[src/rtl/mem_arb_pkg.sv]
// Types and constants for the IF/MEM memory port arbiter.
package mem_arb_pkg;

  typedef enum logic [1:0] {
    ST_IDLE,
    ST_FETCH,
    ST_DATA,
    ST_RESP
  } arb_state_e;

  typedef enum logic {
    OWN_IF,
    OWN_MEM
  } owner_e;

  localparam logic [3:0] BE_WORD = 4'b1111;
  localparam logic [3:0] BE_HALF = 4'b0011;
  localparam logic [3:0] BE_BYTE = 4'b0001;

endpackage

[src/rtl/mem_defs_pkg.sv]
// Shared memory access encodings: access size codes and load sign codes.
package mem_defs_pkg;

  localparam logic [2:0] Byte = 3'd0;
  localparam logic [2:0] Half = 3'd1;
  localparam logic [2:0] Word = 3'd2;

  localparam logic Signed   = 1'b1;
  localparam logic Unsigned = 1'b0;

endpackage

[src/rtl/mem_lane_steer.sv]
// Combinational lane steering: byte enables and store replication for the
// outgoing access, lane select plus sign/zero extension for load data.
module mem_lane_steer
  import mem_defs_pkg::*;
  import mem_arb_pkg::*;
(
  input  logic [2:0]  size_i,
  input  logic        sign_i,
  input  logic [1:0]  lane_i,
  input  logic [31:0] wdata_i,
  input  logic [31:0] rdata_i,
  output logic [3:0]  be_o,
  output logic [31:0] wdata_o,
  output logic [31:0] rdata_o
);

  logic [7:0]  byte_sel;
  logic [15:0] half_sel;

  always_comb begin
    case (lane_i)
      2'd0:    byte_sel = rdata_i[7:0];
      2'd1:    byte_sel = rdata_i[15:8];
      2'd2:    byte_sel = rdata_i[23:16];
      default: byte_sel = rdata_i[31:24];
    endcase
  end

  // Half accesses ignore lane_i[0]; only the upper/lower half is selectable.
  assign half_sel = lane_i[1] ? rdata_i[31:16] : rdata_i[15:0];

  always_comb begin
    be_o    = BE_WORD;
    wdata_o = wdata_i;
    rdata_o = rdata_i;
    case (size_i)
      Byte: begin
        be_o    = BE_BYTE << lane_i;
        wdata_o = {4{wdata_i[7:0]}};
        rdata_o = (sign_i == Signed) ? {{24{byte_sel[7]}}, byte_sel}
                                     : {24'd0, byte_sel};
      end
      Half: begin
        be_o    = BE_HALF << {lane_i[1], 1'b0};
        wdata_o = {2{wdata_i[15:0]}};
        rdata_o = (sign_i == Signed) ? {{16{half_sel[15]}}, half_sel}
                                     : {16'd0, half_sel};
      end
      default: ;
    endcase
  end

endmodule

[src/rtl/mem_port_arbiter.sv]
// Arbitrates one variable-latency memory port between instruction fetch and
// the data stage. Optional MISALIGN_CHECK_EN rejects misaligned data accesses.
//
//   state    | meaning
//   ST_IDLE  | no access in flight; grant data first, then fetch
//   ST_FETCH | word read for IF outstanding, Mem_req_o held
//   ST_DATA  | load/store for MEM outstanding, Mem_req_o held
//   ST_RESP  | owner's valid pulses; no grant this cycle
module mem_port_arbiter
  import mem_defs_pkg::*;
  import mem_arb_pkg::*;
#(
  parameter int ADDR_W = 32
) (
  input  logic              clk_i,
  input  logic              rst_i,
  input  logic              IF_req_i,
  input  logic [ADDR_W-1:0] IF_addr_i,
  output logic              IF_valid_o,
  output logic [31:0]       IF_rdata_o,
  input  logic              MEM_req_i,
  input  logic              MEM_we_i,
  input  logic [ADDR_W-1:0] MEM_addr_i,
  input  logic [2:0]        MEM_size_i,
  input  logic              MEM_sign_i,
  input  logic [31:0]       MEM_wdata_i,
  output logic              MEM_valid_o,
  output logic [31:0]       MEM_rdata_o,
  output logic              Misalign_o,
  output logic              Stall_IF_o,
  output logic              Stall_MEM_o,
  output logic              Mem_req_o,
  output logic              Mem_we_o,
  output logic [3:0]        Mem_be_o,
  output logic [ADDR_W-1:0] Mem_addr_o,
  output logic [31:0]       Mem_wdata_o,
  input  logic [31:0]       Mem_rdata_i,
  input  logic              Mem_ready_i
);

  arb_state_e        state_q;
  owner_e            owner_q;
  logic [ADDR_W-1:0] addr_q;
  logic              we_q;
  logic [3:0]        be_q;
  logic [31:0]       wdata_q;
  logic [2:0]        size_q;
  logic              sign_q;
  logic [1:0]        lane_q;
  logic              mem_req_q;
  logic              if_valid_q;
  logic              mem_valid_q;
  logic [31:0]       if_rdata_q;
  logic [31:0]       mem_rdata_q;

  logic [2:0]  st_size;
  logic        st_sign;
  logic [1:0]  st_lane;
  logic [3:0]  st_be;
  logic [31:0] st_wdata;
  logic [31:0] st_rdata;
  logic        misalign_now;
  logic        if_addr_unused;

  assign if_addr_unused = ^IF_addr_i[1:0];

  // In IDLE the steer shapes the incoming request; afterwards it extends load data.
  assign st_size = (state_q == ST_IDLE) ? MEM_size_i       : size_q;
  assign st_sign = (state_q == ST_IDLE) ? MEM_sign_i       : sign_q;
  assign st_lane = (state_q == ST_IDLE) ? MEM_addr_i[1:0]  : lane_q;

  mem_lane_steer u_steer (
    .size_i  (st_size),
    .sign_i  (st_sign),
    .lane_i  (st_lane),
    .wdata_i (MEM_wdata_i),
    .rdata_i (Mem_rdata_i),
    .be_o    (st_be),
    .wdata_o (st_wdata),
    .rdata_o (st_rdata)
  );

`ifdef MISALIGN_CHECK_EN
  logic misalign_q;
  assign misalign_now = ((MEM_size_i == Word) && (MEM_addr_i[1:0] != 2'b00)) ||
                        ((MEM_size_i == Half) && MEM_addr_i[0]);
  assign Misalign_o   = misalign_q;
`else
  assign misalign_now = 1'b0;
  assign Misalign_o   = 1'b0;
`endif

  always_ff @(posedge clk_i or posedge rst_i) begin
    if (rst_i) begin
      state_q     <= ST_IDLE;
      owner_q     <= OWN_IF;
      addr_q      <= '0;
      we_q        <= 1'b0;
      be_q        <= '0;
      wdata_q     <= '0;
      size_q      <= '0;
      sign_q      <= 1'b0;
      lane_q      <= '0;
      mem_req_q   <= 1'b0;
      if_valid_q  <= 1'b0;
      mem_valid_q <= 1'b0;
      if_rdata_q  <= '0;
      mem_rdata_q <= '0;
`ifdef MISALIGN_CHECK_EN
      misalign_q  <= 1'b0;
`endif
    end else begin
      if_valid_q  <= 1'b0;
      mem_valid_q <= 1'b0;
`ifdef MISALIGN_CHECK_EN
      misalign_q  <= 1'b0;
`endif
      case (state_q)
        ST_IDLE: begin
          if (MEM_req_i) begin
            owner_q <= OWN_MEM;
            addr_q  <= {MEM_addr_i[ADDR_W-1:2], 2'b00};
            we_q    <= MEM_we_i;
            be_q    <= st_be;
            wdata_q <= MEM_we_i ? st_wdata : 32'd0;
            size_q  <= MEM_size_i;
            sign_q  <= MEM_sign_i;
            lane_q  <= MEM_addr_i[1:0];
            if (misalign_now) begin
              state_q     <= ST_RESP;
              mem_valid_q <= 1'b1;
              mem_rdata_q <= '0;
`ifdef MISALIGN_CHECK_EN
              misalign_q  <= 1'b1;
`endif
            end else begin
              state_q   <= ST_DATA;
              mem_req_q <= 1'b1;
            end
          end else if (IF_req_i) begin
            owner_q   <= OWN_IF;
            addr_q    <= {IF_addr_i[ADDR_W-1:2], 2'b00};
            we_q      <= 1'b0;
            be_q      <= BE_WORD;
            wdata_q   <= '0;
            state_q   <= ST_FETCH;
            mem_req_q <= 1'b1;
          end
        end
        ST_FETCH, ST_DATA: begin
          if (Mem_ready_i) begin
            mem_req_q <= 1'b0;
            state_q   <= ST_RESP;
            if (owner_q == OWN_IF) begin
              if_rdata_q <= Mem_rdata_i;
              if_valid_q <= 1'b1;
            end else begin
              mem_rdata_q <= we_q ? 32'd0 : st_rdata;
              mem_valid_q <= 1'b1;
            end
          end
        end
        ST_RESP: state_q <= ST_IDLE;
        default: state_q <= ST_IDLE;
      endcase
    end
  end

  assign IF_valid_o  = if_valid_q;
  assign IF_rdata_o  = if_rdata_q;
  assign MEM_valid_o = mem_valid_q;
  assign MEM_rdata_o = mem_rdata_q;
  assign Mem_req_o   = mem_req_q;
  assign Mem_we_o    = we_q;
  assign Mem_be_o    = be_q;
  assign Mem_addr_o  = addr_q;
  assign Mem_wdata_o = wdata_q;
  assign Stall_IF_o  = IF_req_i & ~IF_valid_o;
  assign Stall_MEM_o = MEM_req_i & ~MEM_valid_o;

endmodule

[config.mk]
export PLATFORM = asap7
export DESIGN_NAME = mem_port_arbiter
export DESIGN_NICKNAME = d
export VERILOG_FILES = /design/src/rtl/mem_arb_pkg.sv /design/src/rtl/mem_defs_pkg.sv /design/src/rtl/mem_lane_steer.sv /design/src/rtl/mem_port_arbiter.sv
export SDC_FILE = /design/constraint.sdc
export NUM_CORES = 1
export LEC_CHECK = 0
export ABC_CLOCK_PERIOD_IN_PS = 520
export BUFFER_PORTS_ARGS = -buffer_cell BUFx2_ASAP7_75t_R
export CAP_MARGIN = 20
export CORE_MARGIN = 1
export CORE_UTILIZATION = 50
export CORNER = BC
export DETAILED_ROUTE_END_ITERATION = 8
export GPL_TIMING_DRIVEN = 0
export PLACE_DENSITY = 0.84
export RECOVER_POWER = 100
export SLEW_MARGIN = 30
export SYNTH_ARGS = -nofsm -noshare
export SYNTH_HDL_FRONTEND = slang
export SYNTH_SLANG_ARGS = --single-unit
[constraint.sdc]
# times in ps, capacitances in fF
create_clock -name clk_i -period 520 [get_ports clk_i]
set_clock_uncertainty 5 [all_clocks]
set_input_delay 78 -clock clk_i [delete_from_list [all_inputs] [get_ports clk_i]]
set_output_delay 78 -clock clk_i [all_outputs]
set_load 1 [all_outputs]
* Yosys cells after proc, flatten, opt, wreduce, memory -nomap -nowiden
Cells that the tools add are included.
Storage, ports and cells: register bits after elaboration 145, input bits 138, output and inout port bits 139, logic and storage cells 76
Cells by class: equal/unequal tests 8, shift-type cells 2, mux-type cells 35, bitwise gates (word level) 5, reductions and logical operators 12
Operators by type and width (number):
- 32-bit 2-to-1 mux | 8
- 32-bit one-hot mux with 2 select lines | 2
- 8-bit one-hot mux with 3 select lines | 1
- 16-bit 2-to-1 mux | 1
- 1-bit 2-to-1 mux | 13
- 3-bit AND reduction | 3
- 2-bit 2-to-1 mux | 4
- 4-bit 2-to-1 mux | 2
- 4-bit one-hot mux with 2 select lines | 1
- 2-bit == test, second input constant | 3
- 2-bit one-hot mux with 3 select lines | 1
- 2-bit AND reduction | 3
- 2-bit by 1-bit == test with 1-bit output, second input constant | 2
- 2-bit zero test | 2
- 2-bit nonzero test | 2
- 1-bit by 2-bit << shifter with 4-bit output, first input constant | 1
- 2-bit by 2-bit << shifter with 4-bit output, first input constant | 1
- 3-bit by 1-bit == test with 1-bit output, second input constant | 1
- 3-bit zero test | 1
- 3-bit 2-to-1 mux | 1
- 3-bit inequality test, second input constant | 1
- 1-bit NOT | 3
- 1-bit bitwise AND | 2
- 2-bit inequality test, second input constant | 1
- other kinds (2) | 2

* Longest topological paths before layout
Gate-level depths: netlist of run 1.
word-level depth 7, depth in mapped cells 10, gate-level depth less buffers 7

* Modules after synthesis
A second synthesis of run 1 with hierarchy kept.
Unflattened totals: cell total of the unflattened synthesis 835, area total of the unflattened synthesis 114.468 um^2
By module, submodules not included:
- mem_port_arbiter | instances 1, cells each 671, area each 97.686 um^2
- mem_lane_steer | instances 1, cells each 164, area each 16.782 um^2

* Worst setup path before layout of run 1
Ideal clock, no wire load.
path type input -> register, start in MEM_size_i[2], end reg mem_rdata_q[16], in the netlist MEM_rdata_o[16], setup time 14.6 ps, arrival time 225.1 ps, required time 500.4 ps, path slack 275.4 ps, stages 7, path through OR3x1 -> BUFx6f -> AO222x2 -> AOI221x1 -> OA21x2 -> BUFx6f -> OR2x6
On the way: cells in the longest elaborated chain, start to end 4
RTL lines:
- start: declaration | line mem_port_arbiter.sv:24 | input logic [2:0] MEM_size_i,
- 3-bit 2-to-1 mux (*) | line mem_port_arbiter.sv:68 | assign st_size = (state_q == ST_IDLE) ? MEM_size_i : size_q;
- 3-bit by 1-bit == test with 1-bit output / 3-bit zero test (equally long branches) | line mem_lane_steer.sv:36 | case (size_i)
- 32-bit one-hot mux with 2 select lines (*) | line mem_lane_steer.sv:36
- 32-bit 2-to-1 mux (*) | line mem_port_arbiter.sv:158 | mem_rdata_q <= we_q ? 32'd0 : st_rdata;
- end signal: assignment | line mem_port_arbiter.sv:158
- end: declaration | line mem_port_arbiter.sv:54 | logic [31:0] mem_rdata_q;
Every way passes the cells marked *; elsewhere a longest branch is shown, timed or not. A chain may end at the register's enable or synchronous reset.

* Worst setup path after layout of run 1
start reg state_q[1], end reg mem_rdata_q[0], in the netlist MEM_rdata_o[0]
On the way: cells in the longest elaborated chain, start to end 7
RTL lines:
- start: declaration | line mem_port_arbiter.sv:41 | arb_state_e state_q;
- start signal: assignment | line mem_port_arbiter.sv:95 | state_q <= ST_IDLE;
- start signal: assignment | line mem_port_arbiter.sv:130 | state_q <= ST_RESP;
- start signal: assignment | line mem_port_arbiter.sv:137 | state_q <= ST_DATA;
- 2-bit zero test | line mem_port_arbiter.sv:68, mem_port_arbiter.sv:70, mem_port_arbiter.sv:118
- 2-bit 2-to-1 mux | line mem_port_arbiter.sv:70 | assign st_lane = (state_q == ST_IDLE) ? MEM_addr_i[1:0] : lane_q;
- 2-bit == test, or another cell as far along | line mem_lane_steer.sv:21 | case (lane_i)
- 8-bit one-hot mux with 3 select lines | line mem_lane_steer.sv:21
- 32-bit 2-to-1 mux | line mem_lane_steer.sv:40 | rdata_o = (sign_i == Signed) ? {{24{byte_sel[7]}}, byte_sel}
- 32-bit one-hot mux with 2 select lines | line mem_lane_steer.sv:36
- 32-bit 2-to-1 mux | line mem_port_arbiter.sv:158
Parallel ways exist; a longest one is shown, timed or not.

==> out/results.md, run 1 <==
• **number of warnings reported in the yosys synthesis log** 1
• **number of hold-slack violations in the final timing report** 0
• **maximum buffer depth of the clock tree** 2
• **post-synthesis instance total** 814
• **most used standard cells in the synthesized netlist** 175 x INVx1_ASAP7_75t_R, 143 x DFFASRHQNx1_ASAP7_75t_R, 68 x AO21x1_ASAP7_75t_R, 56 x OA21x2_ASAP7_75t_R, 52 x BUFx2_ASAP7_75t_R
• **setup repair after global routing missed its margin** no
• **power consumption** 2.484 mW
• **top-level port count** 277
• **fin area** 148.1 um^2
• **post-detail-place hpwl** 2436 um
• **Worst path top cell family by delay** simple AND/OR/NAND/NOR gates
• **top post-synthesis cells by area** DFFASRHQNx1_ASAP7_75t_R 48%, INVx1_ASAP7_75t_R 6.7%, AO21x1_ASAP7_75t_R 5.2%
• **Net Switching** 0.9283 mW
• **highest routing layer actually used** M5
• **# nets final** 1387
• **power density over the cells** 16770 mW/mm^2
• **worst-path cell chain** BUFx2 > NAND2x1 > NAND2x1 > BUFx2 > NAND2x1 > AND2x2 > BUFx2 > AO32x1 > AO222x2
• **share of synthesized cell area in full adder, half adder and majority cells** 0%
• **number of global-route vias before repair** 9048
• **fraction of the mapped netlist area in simple logic gates** 11.77%
• **area grow syn2layout** 30.05%
• **worst path buffer plus inverter count** 3
• **wire length of the first global-routing pass** 4625 um
• **most common flop cell mapped by yosys** DFFASRHQNx1_ASAP7_75t_R
• **Post-CTS Hold Fix Bufs** 0
• **proportion of total power due to net switching** 37.37%
• **Clock Pin Slew Worst Setup and Hold Paths** 14 ps
• **total routing resource utilization after global routing** 12.64%
• **register area share after synthesis** 47.61%
• **violation count after the first detailed-route iteration** 276
• **Seq pwr share** 32.7%
• **Yosys reg bits** 143
• **worst setup path category** flop to flop
• **horizontal die dimension** 17.09 um
• **origin of the worst min-delay path** Mem_rdata_i[2]
• **Gate power share** 51.2%
• **max-capacitance violation count** 0
• **fraction of synthesized cell area in xor and xnor cells** 0.1409%
• **M4 routed WL** 491 um
• **main combinational cell family by area after synthesis** compound AO/OA/AOI/OAI gates
• **Post-CTS Resized** 0
• **Max transition margin** 43.04%
• **Async SR Flop Fraction** 100.0%
• **fraction of the cycle the final worst path needs** 55.91%
• **cell with the largest stage delay on the worst path** DFFASRHQNx1_ASAP7_75t_R
• **part of the total power dissipated in the clock network** 16.1%
• **outcome** completed
• **max frequency** 3439 MHz
• **endpoint kind of the worst setup timing path** flop
• **synthesized-area fraction occupied by ao, oa, aoi and oai cells** 29.06%
• **Synth top area share** 47.61%
• **Critical Path Max Stage Delay** 40 ps
• **total routed wirelength** 3031 um
• **Post-DP Area** 144.0 um^2
• **Setup Total Neg Slack** 0 ps
• **worst slack on hold paths** 25.78 ps
• **remaining antenna violation count after routing** 0
• **total iterations of the first detailed-routing run** 4
• **routed length on M2** 893 um
• **Cell Rows** 55
• **largest fanout of any net on the critical path** 10
• **CTS Sinks** 143
• **final weighted congestion of routability-driven global placement** 0.5910
• **Lkg Pwr** 71.35 nW
• **clock insertion delay at the later pin of the skew report** 62 ps
• **core outline area** 222.9 um^2
• **antenna diode instance count** 0
• **share of cells above drive strength 1** 40.17%
• **final setup fails** 0
• **final setup margin** 229.3 ps
• **mapped cell area** 113.9 um^2
• **routed via count divided by cell count** 6.960
• **RR Startpoint** state_q[1]
• **count of buffers from port buffering** 269
• **count of different cell masters after synthesis** 38
• **via total after detailed routing** 9549
• **H-Tree Level Count** 4
• **post-CTS setup-driven buffer insertion count** 0
• **clock period minus worst slack** 290.8 ps
• **worst endpoint data arrival time** 333 ps
• **root buf cell** BUFx4_ASAP7_75t_R
• **maximum resistive drop on vdd** 0.004683 V
• **sort of element at the start of the critical path** flop
• **setup slack at placement** 250.2 ps
• **Int Pwr** 1.556 mW
• **average detailed-routed wire length per instance** 2.209 um
• **chip height** 17.09 um
• **Total Die Area** 292.1 um^2
• **remaining global-route overflow** 0
• **starting utilization of the core area** 51.07%
• **M3 wire length** 1456 um
• **Worst Hold Class** input port to flop
• **Max Slew Vio Count** 0
• **clock tree from TritonCTS** done
• **cell type with the highest aggregate area in the netlist** DFFASRHQNx1_ASAP7_75t_R
• **critical path required time** 562 ps
• **mean instance size in the synthesized netlist** 0.1399 um^2
• **timing startpoint of the critical path** state_q[1]
• **slew at the pin closest to its max-slew limit** 182.3 ps
• **most frequent cell after synthesis** INVx1_ASAP7_75t_R
• **CTS buffer count** 17
• **largest net degree at the start of global routing** 45
• **Residual DRC** 0
==> kinds of logic after synthesis <==
kind of cell | after synthesis
AOI/OAI and AO/OA | 289
xor gates and xnor gates | 1
buffers and inverters | 240
DFF | 143
other | 2
and+or+nand+nor | 139
==> state kept, by name (all words and copies together), names as in the netlist, 2 cells and up <==
register	cells
size_q	3
MEM_rdata_o	32
state_q	2
Mem_wdata_o	32
IF_rdata_o	32
Mem_be_o	4
Mem_addr_o	30
lane_q	2
==> final cells by class <==
class / instances / area [um^2]
Timing Repair Buffer: 272 / 19.83
Inverter: 176 / 7.698
Clock buffer: 17 / 3.368
Fill cell: 1237 / 74.85
Multi-Input combinational cell: 429 / 45.99
Tap cell: 110 / 3.208
Clock inverter: 15 / 2.552
Sequential cell: 143 / 54.21
Tie cell: 146 / 6.386
Buffer: 64 / 4.841
==> power by group through the flow <==
stage | logic, mW | clock network (mW) | registers, mW
6_report | 1.27 | 0.400 | 0.812
5_1_grt | 1.33 | 0.415 | 0.822
4_1_cts | 1.30 | 0.401 | 0.813
3_5_place_dp | 1.30 | 0 | 0.822
3_3_place_gp | 1.28 | 0 | 0.826
2_1_floorplan | 0.948 | 0 | 0.814
==> layout by cell type (no fill, tap or decap), drive strengths merged, types with 4 or more instances in the layout <==
| cell | n |
|---|---|
| AND2 | 18 |
| AND3 | 41 |
| AO21 | 69 |
| AO222 | 7 |
| AO32 | 44 |
| AOI21 | 40 |
| AOI22 | 9 |
| AOI221 | 12 |
| BUF | 353 |
| CKINVDC | 5 |
| DFFASRHQN | 143 |
| INV | 186 |
| NAND2 | 47 |
| OA21 | 56 |
| OA211 | 34 |
| OAI22 | 9 |
| OR2 | 20 |
| OR3 | 4 |
| TIEHI | 143 |
==> worst reg2reg max path, delay by kind of cell, from the launching register on <==
family / cells / stage delay [ps]
simple gates: 4 / 104
flops: 1 / 40
buf+inv: 3 / 81
compound gates: 2 / 45
==> path summary, 6_finish.rpt <==
kind / to / slack (ps) / cells after the start
max: MEM_rdata_o[0] / 229 / 9
min: IF_rdata_o[2] / 26 / 2
max reg2reg: MEM_rdata_o[0] / 229 / 9
min reg2reg: Mem_wdata_o[14] / 34 / 1
max in group asynchronous: Mem_wdata_o[1] / 260 / 4
min in group asynchronous: Mem_addr_o[2] / 54 / 2
==> per-layer routing <==
layer  up-vias  global-route usage, %
M4         191                  5.567
M7           -                      0
M3         892                  25.05
M5           0                  4.975
M1        3475                      -
M6           0                      0
M2        4991                  26.81
==> through the flow <==
stage / cells / util (%)
2_1_floorplan: 958 / -
3_3_place_gp: 1337 / 64.13
3_5_place_dp: 1340 / 64.58
4_1_cts: 1372 / 67.23
5_1_grt: 1372 / 66.42
6_report: 1372 / 66.42
Power figures use the tool's default switching activity.
==> run 2: changes to the inputs <==
--- a/config.mk
+++ b/config.mk
@@ -5,15 +5,16 @@
 export SDC_FILE = /design/constraint.sdc
 export NUM_CORES = 1
 export LEC_CHECK = 0
-export ABC_CLOCK_PERIOD_IN_PS = 520
+export ABC_AREA = 1
+export ABC_CLOCK_PERIOD_IN_PS = 245
 export BUFFER_PORTS_ARGS = -buffer_cell BUFx2_ASAP7_75t_R
 export CAP_MARGIN = 20
 export CORE_MARGIN = 1
-export CORE_UTILIZATION = 50
+export CORE_UTILIZATION = 48
 export CORNER = BC
 export DETAILED_ROUTE_END_ITERATION = 8
 export GPL_TIMING_DRIVEN = 0
-export PLACE_DENSITY = 0.84
+export PLACE_DENSITY = 0.83
 export RECOVER_POWER = 100
 export SLEW_MARGIN = 30
 export SYNTH_ARGS = -nofsm -noshare
==> constraint.sdc (replaced) <==
# times in ps, capacitances in fF
create_clock -name clk_i -period 245 [get_ports clk_i]
set_clock_uncertainty 5 [all_clocks]
set_input_delay 36.75 -clock clk_i [delete_from_list [all_inputs] [get_ports clk_i]]
set_output_delay 36.75 -clock clk_i [all_outputs]
set_load 1 [all_outputs]
==> out/results.md, run 2 <==
• **worst endpoint data arrival time** 282 ps
• **final design utilization** 66.90%
• **Net Switching** 2.605 mW
• **Cell Rows** 58
• **average detailed-routed wire length per instance** 2.070 um
• **max frequency** 4155 MHz
• **total routing resource utilization after global routing** 12.56%
• **Yosys reg bits** 143
• **r2r setup slk** 4 ps
• **starting utilization of the core area** 48.39%
• **final setup fails** 0
• **number of global-route vias before repair** 9916
• **Seq pwr share** 27.2%
• **mapped cell area** 119.1 um^2
• **Max transition margin** 53.02%
• **Total Die Area** 315.1 um^2
• **total routed wirelength** 3341 um
• **post-synthesis instance total** 921
• **maximum buffer depth of the clock tree** 2
• **Clock Pin Slew Worst Setup and Hold Paths** 13 ps
• **largest fanout of any net on the critical path** 10
• **number of inserted filler cells in the final layout** 1212
• **endpoint kind of the worst setup timing path** flop
• **proportion of total power due to net switching** 43.87%
• **maximum resistive drop on vdd** 0.01127 V
• **post-detail-place hpwl** 2526 um
• **CTS Sinks** 143
• **sort of element at the start of the critical path** flop
• **routed length on M2** 1120 um
• **# nets final** 1623
• **core outline area** 246.1 um^2
• **remaining global-route overflow** 0
• **M3 wire length** 1629 um
• **number of hold-slack violations in the final timing report** 0
• **Lkg Pwr** 78.84 nW
• **most common flop cell mapped by yosys** DFFASRHQNx1_ASAP7_75t_R
• **Int Pwr** 3.332 mW
• **CTS buffer count** 17
• **Setup Total Neg Slack** 0 ps
• **count of different cell masters after synthesis** 24
• **fraction of the cycle the final worst path needs** 98.23%
• **most frequent cell after synthesis** INVx1_ASAP7_75t_R
• **wire length of the first global-routing pass** 5122 um
• **max-capacitance violation count** 0
• **share of cells above drive strength 1** 37.52%
• **slew at the pin closest to its max-slew limit** 150.4 ps
• **most common cell after layout, fill and taps aside** BUFx2_ASAP7_75t_R
• **clock period minus worst slack** 240.7 ps
• **multi-input combinational cell area** 52.37 um^2
• **area of all sequential standard cells** 54.21 um^2
• **outcome** completed
• **Worst Hold Class** input port to flop
• **Residual DRC** 0
• **antenna diode instance count** 0
• **Synth top area share** 45.52%
• **cell type with the highest aggregate area in the netlist** DFFASRHQNx1_ASAP7_75t_R
• **routed via count divided by cell count** 6.649
• **most used standard cells in the synthesized netlist** 184 x INVx1_ASAP7_75t_R, 147 x AO21x1_ASAP7_75t_R, 143 x DFFASRHQNx1_ASAP7_75t_R, 79 x NOR2x1_ASAP7_75t_R, 63 x OAI21x1_ASAP7_75t_R
• **clock tree from TritonCTS** done
• **worst setup path category** flop to flop
• **count of buffers from port buffering** 271
• **Max Slew Vio Count** 0
• **H-Tree Level Count** 4
• **mean instance size in the synthesized netlist** 0.1293 um^2
• **M4 routed WL** 408 um
• **violation count after the first detailed-route iteration** 189
• **power density over the cells** 36060 mW/mm^2
• **top post-synthesis cells by area** DFFASRHQNx1_ASAP7_75t_R 46%, AO21x1_ASAP7_75t_R 11%, INVx1_ASAP7_75t_R 6.8%
• **area grow syn2layout** 38.25%
• **root buf cell** BUFx4_ASAP7_75t_R
• **clock insertion delay at the later pin of the skew report** 62 ps
• **power consumption** 5.937 mW
• **part of the total power dissipated in the clock network** 14.6%
• **Async SR Flop Fraction** 100.0%
• **largest net degree at the start of global routing** 57
• **final weighted congestion of routability-driven global placement** 0.5754
• **Gate power share** 58.2%
• **remaining antenna violation count after routing** 0
• **critical path required time** 287 ps
• **via total after detailed routing** 10730
• **number of warnings reported in the yosys synthesis log** 1
• **chip height** 17.75 um
• **total iterations of the first detailed-routing run** 4
• **leading cell types in the layout, fill and taps excluded** 436 x BUFx2_ASAP7_75t_R, 184 x INVx1_ASAP7_75t_R, 147 x AO21x1_ASAP7_75t_R, 143 x DFFASRHQNx1_ASAP7_75t_R, 143 x TIEHIx1_ASAP7_75t_R
• **top-level port count** 277
• **register area share after synthesis** 45.52%
• **horizontal die dimension** 17.75 um
==> run 2: cell types whose count changed in the layout (fill, tap and decap cells not counted), sizes merged, moves of 7 or more <==
cell    change
INV        +12
OR2        -20
OAI21      +60
NOR2       +77
AO21       +78
BUF       +125
AOI221     -12
AND2       +22
OA21       -46
AO222       -7
NAND2      +16
OA211      -25
AO32       -28
==> run 2: power groups by stage <==
stage / clock network [mW] / logic (mW) / registers [mW]
finish: 0.868 / 3.46 / 1.61
global route: 0.897 / 3.59 / 1.63
CTS: 0.870 / 3.39 / 1.61
detailed placement: 0 / 3.25 / 1.63
global placement: 0 / 3.21 / 1.63
floorplan: 0 / 2.48 / 1.60
==> run 2: final cells by class <==
type | count | area share [%]
inverters | 187 | 5.021
clock buffers | 19 | 2.294
repair buffers | 401 | 17.88
plain buffers | 58 | 3.144
well taps | 116 | 2.055
tie cells | 146 | 3.879
clock inverters | 13 | 0.9919
flip-flops and latches | 143 | 32.93
multi-input cells | 531 | 31.81
==> run 2: worst max-delay path: stages (launching register included) <==
cell                     delay (ps)
DFFASRHQNx1_ASAP7_75t_R          42
BUFx6f_ASAP7_75t_R               19
NAND2x2_ASAP7_75t_R              17
BUFx6f_ASAP7_75t_R               19
AND3x2_ASAP7_75t_R               27
AND3x1_ASAP7_75t_R               21
BUFx4f_ASAP7_75t_R               22
INVx5_ASAP7_75t_R                14
BUFx12f_ASAP7_75t_R              19
OAI21x1_ASAP7_75t_R              11
==> run 2: per-layer routing <==
metal  global-route usage [%]  vias up  share of wire (%)
M6                          0        0                  0
M4                      3.238      209                 12
M5                      4.540        2                5.5
M3                      25.16      959                 49
M7                          0        -                  0
M1                          -     3917                  -
M2                      28.85     5644                 34
==> run 2: kinds of logic (layout without fill, tap and decap cells) <==
logic type,Yosys count,in the layout,synth area share [%]
AOI/OAI and AO/OA,302,302,26.32
buffers and inverters,245,678,10.74
and+or+nand+nor,229,229,17.35
DFF,143,143,45.52
other,2,146,0.07346
==> run 2: through the flow <==
step	worst slack (ps)	hold slack, ps	area, um^2	instances
after detailed placement	-34.57	33.33	149.5	1455
after CTS	0.6814	0.02920	164.2	1603
after global routing	-0.06600	1.250	164.6	1614
after global placement	-34.11	33.36	148.5	1452
final	4.347	2.241	164.6	1614
after floorplan	-11.20	31.87	125.4	1065
==> run 2: path summary, 6_finish.rpt <==
kind,cells after the start,endpoint,from
setup / recovery,9,MEM_rdata_o[14],state_q[1]
hold / removal,3,IF_rdata_o[15],Mem_rdata_i[15]
setup reg to reg,9,MEM_rdata_o[14],state_q[1]
hold reg to reg,1,MEM_rdata_o[7],MEM_rdata_o[7]
max in group asynchronous,6,lane_q[1],rst_i
min in group asynchronous,4,IF_rdata_o[6],rst_i
==> run 2: what timing repair did <==
action,4_1_cts,5_1_grt
endpoints found under the hold margin,126,7
setup buffers,4,5
hold buffers,112,6
resized for setup,21,7
endpoints found under the setup margin,38,53
pin swaps,5,3
==> run 3: changes to the inputs <==
--- a/config.mk
+++ b/config.mk
@@ -14,9 +14,10 @@
 export CORNER = BC
 export DETAILED_ROUTE_END_ITERATION = 8
 export GPL_TIMING_DRIVEN = 0
+export HOLD_SLACK_MARGIN = 5.0
 export PLACE_DENSITY = 0.83
 export RECOVER_POWER = 100
-export SLEW_MARGIN = 30
+export SLEW_MARGIN = 20
 export SYNTH_ARGS = -nofsm -noshare
 export SYNTH_HDL_FRONTEND = slang
 export SYNTH_SLANG_ARGS = --single-unit
==> out/results.md, run 3 (synthesis results as in run 2) <==
• **M3 wire length** 1609 um
• **Max transition margin** 15.48%
• **clock tree from TritonCTS** done
• **max-capacitance violation count** 0
• **remaining global-route overflow** 0
• **number of inserted filler cells in the final layout** 1206
• **Clock Pin Slew Worst Setup and Hold Paths** 15 ps
• **number of cells on the worst hold path** 5
• **H-Tree Level Count** 4
• **via total after detailed routing** 10720
• **Worst Hold Class** input port to flop
• **max frequency** 4127 MHz
• **Setup Total Neg Slack** 0 ps
• **area grow syn2layout** 39.99%
• **fraction of the cycle the final worst path needs** 98.89%
• **Post-DP Area** 149.2 um^2
• **top-level port count** 277
• **violation count after the first detailed-route iteration** 208
• **maximum resistive drop on vdd** 0.01133 V
• **cell with the most instances on the worst path** BUFx6f_ASAP7_75t_R
• **horizontal die dimension** 17.75 um
• **cell with the largest stage delay on the worst path** DFFASRHQNx1_ASAP7_75t_R
• **clock period minus worst slack** 242.3 ps
• **count of buffers from port buffering** 271
• **outcome** completed
• **setup repair after global routing missed its margin** yes
• **wire length of the first global-routing pass** 5120 um
• **Lkg Pwr** 79.93 nW
• **worst setup path category** flop to flop
• **Total Die Area** 315.1 um^2
• **slew at the pin closest to its max-slew limit** 270.5 ps
• **total routed wirelength** 3340 um
• **Critical Path Max Stage Delay** 42 ps
• **R2R depth** 9
• **Max Slew Vio Count** 0
• **post-detail-place hpwl** 2497 um
• **critical path required time** 287 ps
• **number of hold-slack violations in the final timing report** 0
• **endpoint kind of the worst setup timing path** flop
• **number of global-route vias before repair** 9969
• **worst endpoint data arrival time** 284 ps
• **core outline area** 246.1 um^2
• **sort of element at the start of the critical path** flop
• **CTS buffer count** 17
• **clock insertion delay at the later pin of the skew report** 62 ps
• **leading cell types in the layout, fill and taps excluded** 467 x BUFx2_ASAP7_75t_R, 183 x INVx1_ASAP7_75t_R, 147 x AO21x1_ASAP7_75t_R, 143 x DFFASRHQNx1_ASAP7_75t_R, 143 x TIEHIx1_ASAP7_75t_R
• **starting utilization of the core area** 48.39%
• **CTS Sinks** 143
• **remaining antenna violation count after routing** 0
• **M4 routed WL** 397 um
• **total iterations of the first detailed-routing run** 4
• **power density over the cells** 35640 mW/mm^2
• **share of cells above drive strength 1** 38.79%
• **final weighted congestion of routability-driven global placement** 0.5754
• **largest fanout of any net on the critical path** 10
• **root buf cell** BUFx4_ASAP7_75t_R
• **maximum buffer depth of the clock tree** 2
• **average detailed-routed wire length per instance** 2.034 um
• **Cell Rows** 58
• **total routing resource utilization after global routing** 12.49%
• **Residual DRC** 0
• **final setup fails** 0
• **fin area** 166.7 um^2
• **most common cell after layout, fill and taps aside** BUFx2_ASAP7_75t_R
• **chip height** 17.75 um
• **routed via count divided by cell count** 6.526
• **largest net degree at the start of global routing** 62
• **antenna diode instance count** 0
• **routed length on M2** 1133 um
• **worst-path cell chain** BUFx6f > NAND2x2 > BUFx6f > AND3x2 > AND3x1 > BUFx5 > INVx5 > BUFx12f > OAI21x1
• **# nets final** 1651
run 3: path summary, 6_finish.rpt:
path / start / end / slack, ps
setup reg to reg: state_q[0] / MEM_rdata_o[11] / 3
hold reg to reg: MEM_rdata_o[7] / MEM_rdata_o[7] / 34
max in group asynchronous: rst_i / Mem_wdata_o[15] / 48
setup / recovery: state_q[0] / MEM_rdata_o[11] / 3
min in group asynchronous: rst_i / MEM_valid_o / 23
hold / removal: MEM_wdata_i[12] / Mem_wdata_o[12] / 6
run 3: metal layers:
layer	share of wire, %	up-vias	global-route usage [%]
M7	0	-	0
M6	0	2	0
M5	6.0	4	4.819
M4	12	211	3.213
M3	48	928	24.74
M2	34	5598	28.72
M1	-	3973	-
run 3: power breakdown:
group / switching (mW) / leakage (nW) / total [mW] / internal, mW
Sequential: 0.224 / 15.9 / 1.61 / 1.39
Combinational: 1.97 / 59.5 / 3.46 / 1.49
Clock: 0.402 / 4.56 / 0.869 / 0.468
Total: 2.60 / 79.9 / 5.94 / 3.34
run 3: final cells by class:
class	count	area, um^2	share of cell area, %
sequential	143	54.21	32.52
tie	146	6.386	3.831
clock inverter	13	1.662	0.9970
timing repair buffer	429	31.39	18.83
clock buffer	19	3.776	2.265
multi-input combinational	531	52.43	31.45
tap	116	3.383	2.029
buffer	58	5.161	3.096
inverter	187	8.311	4.985
run 3: timing repair:
| action | 4_1_cts | 5_1_grt |
|---|---|---|
| gates cloned | 0 | 0 |
| hold buffers | 126 | 22 |
| hold endpoints to repair | 145 | 15 |
| setup buffers | 6 | 2 |
| pin swaps | 5 | 1 |
| gates resized for setup | 20 | 9 |
| endpoints found under the setup margin | 40 | 56 |
run 3: stage by stage:
step                      util [%]  power (mW)  worst slack (ps)  hold slack [ps]  instances
after floorplan                  -       4.080            -11.20            31.87       1065
after global placement       60.36       4.839            -34.11            33.36       1452
after detailed placement     60.64       4.877            -34.47            33.63       1454
after CTS                    67.06       5.886             1.218            5.056       1618
after global routing         67.75       6.132           -0.2790            4.801       1642
final                        67.75       5.941             2.712            6.162       1642
run 3: critical path, delay by kind of cell, from the launching register on:
family / cells / cell delay, ps
buf+inv: 5 / 94
simple gates: 3 / 64
flops: 1 / 42
compound gates: 1 / 11
